--- config.mk ---
export PLATFORM = ihp-sg13g2
export DESIGN_NAME = pipe_hazard_ctrl
export DESIGN_NICKNAME = d
export VERILOG_FILES = /design/src/rtl/pipe_hazard_ctrl.sv
export SDC_FILE = /design/constraint.sdc
export NUM_CORES = 1
export LEC_CHECK = 0
export BUFFER_PORTS_ARGS = -buffer_cell sg13g2_buf_2
export CAP_MARGIN = 0
export CORE_MARGIN = 20
export CORE_UTILIZATION = 55
export CTS_BUF_LIST = sg13g2_buf_16
export DETAILED_ROUTE_END_ITERATION = 8
export GPL_TIMING_DRIVEN = 1
export PLACE_DENSITY = 0.82
export SYNTH_ARGS = -nofsm -noshare
export SYNTH_HDL_FRONTEND = slang
export SYNTH_SLANG_ARGS = --single-unit
--- constraint.sdc ---
create_clock -name CLK -period 1.7 [get_ports CLK]
set_clock_uncertainty 0.2 [all_clocks]
set_input_delay 0.085 -clock CLK [delete_from_list [all_inputs] [get_ports CLK]]
set_output_delay 0.085 -clock CLK [all_outputs]
set_load 0.01 [all_outputs]
--- src/rtl/pipe_hazard_ctrl.sv ---
// -----------------------------------------------------------------------------
// pipe_hazard_ctrl
//
// Purpose:
//   Control end of the IF/ID -> EX/MEM pipeline register. It drives the enable
//   of that register and the PC/fetch enables. It inserts NOP bubbles on
//   load-use hazards and taken branches, and freezes the front-end while data
//   memory is busy. Saturating debug counters and a sticky memory-timeout flag
//   are kept alongside.
//
// Ports:
//   CLK            in   clock, all state updates on posedge
//   RESET          in   synchronous active-high reset
//   id_RA/id_RB    in   source registers of the instruction in IF/ID
//   id_USE_A/B     in   instruction actually reads RA / RB
//   ex_WC          in   destination register held in EX/MEM
//   ex_W_RB        in   EX/MEM instruction writes the register bank
//   ex_S_MXRB      in   EX/MEM writeback source select
//   br_TAKEN       in   branch resolved taken in EX this cycle
//   mem_BUSY       in   data memory not ready, pipeline must hold
//   EN_PC          out  PC register enable
//   EN_IF          out  fetch/instruction register enable
//   FLUSH_IF       out  clear fetched (wrong-path) instruction
//   EN_IFID_EXMEM  out  enable of the IF/ID -> EX/MEM register
//   BUBBLE         out  force that register to load NOP fields
//   state          out  0 = RUN, 1 = FLUSH
//   stall_cnt      out  load-use stall cycles, saturating
//   flush_cnt      out  cycles with FLUSH_IF = 1, saturating
//   wait_cnt       out  freeze cycles, saturating
//   err_TIMEOUT    out  sticky: a busy period reached MEM_TIMEOUT cycles
// -----------------------------------------------------------------------------
module pipe_hazard_ctrl #(
  parameter logic [1:0] LOAD_SEL     = 2'b01,
  parameter int         FLUSH_CYCLES = 2,
  parameter int         MEM_TIMEOUT  = 16
) (
  input  logic        CLK,
  input  logic        RESET,
  input  logic [3:0]  id_RA,
  input  logic [3:0]  id_RB,
  input  logic        id_USE_A,
  input  logic        id_USE_B,
  input  logic [3:0]  ex_WC,
  input  logic        ex_W_RB,
  input  logic [1:0]  ex_S_MXRB,
  input  logic        br_TAKEN,
  input  logic        mem_BUSY,
  output logic        EN_PC,
  output logic        EN_IF,
  output logic        FLUSH_IF,
  output logic        EN_IFID_EXMEM,
  output logic        BUBBLE,
  output logic        state,
  output logic [15:0] stall_cnt,
  output logic [15:0] flush_cnt,
  output logic [15:0] wait_cnt,
  output logic        err_TIMEOUT
);

  typedef enum logic {
    ST_RUN   = 1'b0,
    ST_FLUSH = 1'b1
  } state_t;

  // Flush counter value loaded on a taken branch (the branch cycle itself is
  // the first bubble, so only the remaining ones are counted here).
  localparam logic [2:0]  FLUSH_INIT  = 3'(FLUSH_CYCLES - 1);
  localparam logic [15:0] TIMEOUT_VAL = 16'(MEM_TIMEOUT);

  // Increment that sticks at all-ones instead of wrapping.
  function automatic logic [15:0] sat_inc(input logic [15:0] v);
    if (v == 16'hFFFF) begin
      return v;
    end else begin
      return v + 16'd1;
    end
  endfunction

  state_t      r_state;
  logic [2:0]  r_fcnt;
  logic [15:0] r_busy_run;
  logic [15:0] r_stall_cnt;
  logic [15:0] r_flush_cnt;
  logic [15:0] r_wait_cnt;
  logic        r_err;

  logic        w_lu;
  logic [15:0] w_busy_inc;
  logic        w_en_pc;
  logic        w_en_if;
  logic        w_flush_if;
  logic        w_en_reg;
  logic        w_bubble;
  state_t      w_state_nxt;
  logic [2:0]  w_fcnt_nxt;
  logic [15:0] w_busy_nxt;
  logic        w_err_nxt;
  logic        w_inc_stall;
  logic        w_inc_flush;
  logic        w_inc_wait;

  // Load in EX/MEM whose destination matches a source actually read in IF/ID.
  // R0 gets no special treatment.
  assign w_lu = ex_W_RB && (ex_S_MXRB == LOAD_SEL) &&
                ((id_USE_A && (id_RA == ex_WC)) || (id_USE_B && (id_RB == ex_WC)));

  assign w_busy_inc = sat_inc(r_busy_run);

  // Control outputs and next-state, priority RESET > busy > FLUSH > branch > LU.
  always_comb begin
    w_en_pc     = 1'b0;
    w_en_if     = 1'b0;
    w_flush_if  = 1'b0;
    w_en_reg    = 1'b0;
    w_bubble    = 1'b0;
    w_state_nxt = r_state;
    w_fcnt_nxt  = r_fcnt;
    w_busy_nxt  = 16'd0;
    w_err_nxt   = r_err;
    w_inc_stall = 1'b0;
    w_inc_flush = 1'b0;
    w_inc_wait  = 1'b0;

    if (RESET) begin
      // Clock a NOP into the pipeline register while in reset.
      w_en_reg = 1'b1;
      w_bubble = 1'b1;
    end else if (mem_BUSY) begin
      // Freeze: everything holds, only the busy bookkeeping moves.
      w_inc_wait = 1'b1;
      w_busy_nxt = w_busy_inc;
      if (w_busy_inc == TIMEOUT_VAL) begin
        w_err_nxt = 1'b1;
      end else begin
        w_err_nxt = r_err;
      end
    end else if (r_state == ST_FLUSH) begin
      w_en_pc     = 1'b1;
      w_en_if     = 1'b1;
      w_flush_if  = 1'b1;
      w_en_reg    = 1'b1;
      w_bubble    = 1'b1;
      w_inc_flush = 1'b1;
      // A zero count is not reachable, but exit FLUSH rather than wrap.
      if (r_fcnt <= 3'd1) begin
        w_state_nxt = ST_RUN;
        w_fcnt_nxt  = 3'd0;
      end else begin
        w_fcnt_nxt  = r_fcnt - 3'd1;
      end
    end else if (br_TAKEN) begin
      w_en_pc     = 1'b1;
      w_en_if     = 1'b1;
      w_flush_if  = 1'b1;
      w_en_reg    = 1'b1;
      w_bubble    = 1'b1;
      w_inc_flush = 1'b1;
      if (FLUSH_CYCLES > 1) begin
        w_state_nxt = ST_FLUSH;
        w_fcnt_nxt  = FLUSH_INIT;
      end else begin
        w_state_nxt = ST_RUN;
        w_fcnt_nxt  = 3'd0;
      end
    end else if (w_lu) begin
      // Hold PC/fetch, push one bubble; next cycle EX/MEM holds the NOP.
      w_en_reg    = 1'b1;
      w_bubble    = 1'b1;
      w_inc_stall = 1'b1;
    end else begin
      w_en_pc  = 1'b1;
      w_en_if  = 1'b1;
      w_en_reg = 1'b1;
    end
  end

  // State, flush counter, busy run, debug counters and sticky error.
  always_ff @(posedge CLK) begin
    if (RESET) begin
      r_state     <= ST_RUN;
      r_fcnt      <= 3'd0;
      r_busy_run  <= 16'd0;
      r_stall_cnt <= 16'd0;
      r_flush_cnt <= 16'd0;
      r_wait_cnt  <= 16'd0;
      r_err       <= 1'b0;
    end else begin
      r_state    <= w_state_nxt;
      r_fcnt     <= w_fcnt_nxt;
      r_busy_run <= w_busy_nxt;
      r_err      <= w_err_nxt;
      if (w_inc_stall) begin
        r_stall_cnt <= sat_inc(r_stall_cnt);
      end else begin
        r_stall_cnt <= r_stall_cnt;
      end
      if (w_inc_flush) begin
        r_flush_cnt <= sat_inc(r_flush_cnt);
      end else begin
        r_flush_cnt <= r_flush_cnt;
      end
      if (w_inc_wait) begin
        r_wait_cnt <= sat_inc(r_wait_cnt);
      end else begin
        r_wait_cnt <= r_wait_cnt;
      end
    end
  end

  assign EN_PC         = w_en_pc;
  assign EN_IF         = w_en_if;
  assign FLUSH_IF      = w_flush_if;
  assign EN_IFID_EXMEM = w_en_reg;
  assign BUBBLE        = w_bubble;
  assign state         = r_state;
  assign stall_cnt     = r_stall_cnt;
  assign flush_cnt     = r_flush_cnt;
  assign wait_cnt      = r_wait_cnt;
  assign err_TIMEOUT   = r_err;

endmodule

== Yosys cells after proc, flatten, opt, wreduce, memory -nomap -nowiden ==
Cells that the tools add are included.
W data, S select, Z words.

* Word-level logic and storage cells: 65
* Bits in registers: 69
* Input port bits: 21

* Add/subtract/negate cells: 5
* Eq/ne operators: 8
* $lt $le $gt $ge: 1
* Muxes and demuxes: 28
* Bitwise logic cells: 4
* Reductions and logical operators: 12

{| class="wikitable"
|+ Operator list
! cell !! count
|-
| $add A16 B1 Y16 const B || 4
|-
| $eq A16 B16 Y1 const B || 4
|-
| $mux W1 || 24
|-
| $eq A16 B5 Y1 const B || 1
|-
| $mux W16 || 1
|-
| $reduce_and A2 Y1 || 5
|-
| $mux W3 || 3
|-
| $eq A4 B4 Y1 || 2
|-
| $logic_and A1 B1 Y1 || 4
|-
| $not A1 Y1 || 4
|-
| $le A3 B1 Y1 const B || 1
|-
| $sub A3 B1 Y3 const B || 1
|-
| $eq A2 B1 Y1 const B || 1
|-
| $reduce_bool A2 Y1 || 1
|-
| $reduce_or A2 Y1 || 1
|-
| $logic_or A1 B1 Y1 || 1
|}

== Longest topological paths before layout ==
* Depth after elaboration: 10
* Gate-level depth with buffers: 8
* Mapped depth without buffers: 6

== Least setup slack after synthesis ==
Ideal clock, no wire load.

* Path type: reg2reg
* From: register r_busy_run[0]
* To: register r_busy_run[10]
* Arrival time: 1.174 ns
* Stages on the path, launching flop included: 8
* Data required time: 1.372 ns
* Setup time: 0.128 ns
* Slack: 0.198 ns
* Cells stage by stage: dfrbpq_1 nand4_1 buf_4 nor4_2 and3_1 nand4_1 buf_4 a21oi_2

* Longest elaborated chain between the ends: 2

{| class="wikitable"
|+ Ends and longest elaborated chain
! item !! RTL line !! RTL
|-
| from (decl) || 81 || <nowiki>logic [15:0] r_busy_run;</nowiki>
|-
| from (signal assigned) || 190 || <nowiki>r_busy_run <= w_busy_nxt;</nowiki>
|-
| $add A16 B1 Y16 or $eq A16 B16 Y1 (tied branches) || 75, 72 ||
|-
| $mux W16 (*) || 72 || <nowiki>if (v == 16'hFFFF) begin</nowiki>
|}

Every way passes the cells marked *; elsewhere a longest branch is shown, timed or not.
A chain may end at the register's enable or synchronous reset.

== Worst setup path after layout ==
* From: input port mem_BUSY
* To: register r_flush_cnt[7], in the netlist flush_cnt[7]

* Longest elaborated chain between the ends: 3

{| class="wikitable"
|+ Ends and longest elaborated chain
! item !! RTL line !! RTL
|-
| from (decl) || 47 || <nowiki>input logic mem_BUSY,</nowiki>
|-
| $mux W1 || 128 || <nowiki>end else if (mem_BUSY) begin</nowiki>
|-
| $mux W1 || 124 || <nowiki>if (RESET) begin</nowiki>
|-
| $reduce_and A2 Y1 (no line) || n/a ||
|-
| to (signal assigned) || 198 || <nowiki>r_flush_cnt <= sat_inc(r_flush_cnt);</nowiki>
|-
| to (signal assigned) || 200 || <nowiki>r_flush_cnt <= r_flush_cnt;</nowiki>
|-
| to (decl) || 83 || <nowiki>logic [15:0] r_flush_cnt;</nowiki>
|}

Every way passes these cells.

==> results.ini <==
[clocking]
htree_levels = 4
cts_root_buffer = buf_16
cts_sinks = 69
path_clk_slew_ns = 0.02
clock_latency_ns = 0.21
cts_buffers = 17
cts_tree = done
clk_path_buf_depth = 2

[setup_path]
crit_fanout = 6
slowest_delay_ns = 0.37
crit-reg2reg-launch = stall_cnt[0]
required_ns = 1.59
rrSetupSlack_ns = 0.13
start_kind = input port
crit_type = in -> reg
endpoint_kind = flop
path_cells = dlygate4sd3_1, buf_2, buf_1, nor2_1, nand4_1, buf_2, buf_1, nor4_1, xnor2_1, nor2_1
reg2regPathDepth = 6
crit_slowest_cell = dlygate4sd3_1
rr_endpoint = stall_cnt[11]
arrival_ns = 1.56

[timing]
tightestPinTransition_ns = 0.387
max_slew_margin_pct = 84.6
drv_slew = 0
period_minus_slack_ns = 1.67
drv_fanout = 1
min_period_over_period_pct = 98.1
finalHoldViolations = 0
setup_violations = 0
rsz0062_at_grt = yes
timing.fmax_mhz = 600
timing.setup.tns_ns = 0

[route]
vias = 3546
via_per_inst = 5.70
avgRoutedWirePerCell_um = 22.5
ant_nets = 0
wl_metal2_um = 8030
drt_wl_total_um = 14000
first_iter_violations = 255
drc = 0
drt-pass1-iter-count = 4
routed-wl-metal4_um = 562
routed-wl-metal3_um = 5360

[outcome]
status = finished with violations
violations = max-fanout violations

[place]
io_buffers = 75
gp_congestion = 0.509
hpwl_um = 10400
dp_cells = 586

[grt]
grt_max_degree = 17
grt_pass1_wl_um = 22200
grt_pass1_vias = 3441
grt.overflow.total = 0
antenna_found_initial = 0
grt_util_all_layers_pct = 8.28

[die]
dieHeight_um = 153
io_pins = 76
die_x_um = 153
tapcell.inserted = 0
start_util_pct = 57.2
dieArea_mm2 = 0.0235
rows = 29
core_area_mm2 = 0.0124

[synth]
synth_top_cell_by_area = dfrbpq_1
yosys_warnings = 1
post_synth.cell_area_avg_um2 = 16.1
yosys_register_bits = 69
syn_inst = 440
synth_seq_area_share_pct = 47.8
synth_ff_type = dfrbpq_1
syn_area_mm2 = 0.00708
synth.distinct_cells = 34
synth_top_cell_area_share_pct = 47.8
synth_area_leaders = dfrbpq_1 (48%), a21oi_1 (4.5%), nor2_1 (3.9%)

[cells_and_area]
area_growth_pct = 29.9
n_antenna_cell = 0
stdcell_count = 622
fin_nets = 634
drive_gt1_share_pct = 18.6

[hold_path]
hold_end = r_fcnt[2]
worstHoldStart = r_fcnt[2]
hold_depth = 2
hold_path.class = reg -> reg

[pwr]
power_per_cell_area_mw_per_mm2 = 478
vdd_drop_max_mv = 7.15
p_leak_uw = 0.258

[run]
maxCapViolCount = 0

## layout by cell type (no fill, tap or decap), types with 19 or more instances in the layout
| cell type | count |
|---|---|
| a21oi_1 | 35 |
| nor2_1 | 38 |
| nand3_1 | 22 |
| nand2_1 | 21 |
| o21ai_1 | 29 |
| dfrbpq_1 | 69 |
| tiehi | 69 |
| buf_1 | 33 |
| buf_2 | 78 |
| nor3_1 | 24 |
| inv_1 | 36 |
| xnor2_1 | 19 |
## layer usage
metal	GRT usage [%]	share of wire (%)	vias to the layer above
Metal1	-	-	1880
Metal2	23.2	57	1573
Metal3	11.2	38	91
Metal4	0.214	4.0	2
Metal5	0	0.34	-
## power by group
| group | switching (uW) | internal, uW | total (uW) |
|---|---|---|---|
| Combinational | 81.6 | 50.5 | 132 |
| Clock | 579 | 1460 | 2040 |
| Sequential | 8.46 | 2210 | 2220 |
## worst max path at each step
stage                             start             end  slack, ns  cells after the start
after floorplan           r_busy_run[0]  r_busy_run[10]       0.20                      7
after global placement     flush_cnt[3]    flush_cnt[0]       0.16                      6
after detailed placement   flush_cnt[3]    flush_cnt[0]       0.06                      6
after CTS                      mem_BUSY   flush_cnt[14]       0.04                      8
after global routing           mem_BUSY    flush_cnt[7]      -0.06                     10
final                          mem_BUSY    flush_cnt[7]       0.03                     10
## critical path: cells and delay by family
| family | cells | cell delay [ns] |
|---|---|---|
| xor+xnor | 1 | 0.14 |
| buf+inv | 5 | 0.83 |
| simple gates | 4 | 0.49 |
## cells in the mapped netlist (all sizes together), types with 8 or more instances
cell type / instances
buf: 30
nor4: 19
nor2b: 11
a21oi: 45
nor2: 38
dfrbpq: 69
nand3: 22
xor2: 10
mux2: 9
xnor2: 19
or3: 8
inv: 26
nand4: 16
nand2: 21
o21ai: 29
nor3: 27
and4: 8
and2: 10
## metrics by stage
| step | setup WS (ns) | cell area [um2] | hold WS [ns] | util [%] | total power, uW |
|---|---|---|---|---|---|
| CTS | 0.0367 | 9140 | 0.0886 | 73.9 | 4420 |
| finish | 0.0328 | 9190 | 0.0879 | 74.4 | 4390 |
| global placement | 0.156 | 8220 | 0.0712 | 66.5 | 2350 |
| detailed placement | 0.0643 | 8220 | 0.0775 | 66.5 | 2360 |
| global route | -0.0556 | 9190 | 0.0999 | 74.4 | 4500 |
| floorplan | 0.198 | 7570 | 0.0163 | - | 2310 |
## cell families after synthesis
family,after synthesis,share of synthesized area (%)
AOI/OAI and AO/OA,78,10.9
and+or+nand+nor,198,27.1
buffers and inverters,56,5.85
xor gates and xnor gates,29,5.95
other,1,0.103
DFF,69,47.8
muxes,9,2.31
## flip-flops by register name, indices dropped and copies added, names as in the netlist
name,cells
err_TIMEOUT,1
flush_cnt,16
r_busy_run,16
r_fcnt,3
stall_cnt,16
wait_cnt,16
state,1
## final cells by class
type,instances,area [um2]
clock buffers,17,771
clock inverters,11,59.9
fillers,537,3170
tie cells,69,501
inverters,26,147
repair buffers,116,1030
multi-input cells,314,3310
flip-flops and latches,69,3380
## timing repair
| item | CTS | global route |
|---|---|---|
| setup buffers | 0 | 3 |
| hold endpoints to repair | 6 | 0 |
| setup endpoints to repair | 0 | 17 |
| hold buffers | 5 | 0 |
| resized for setup | 0 | 6 |
Note: power is estimated with default switching activity, not from simulation.
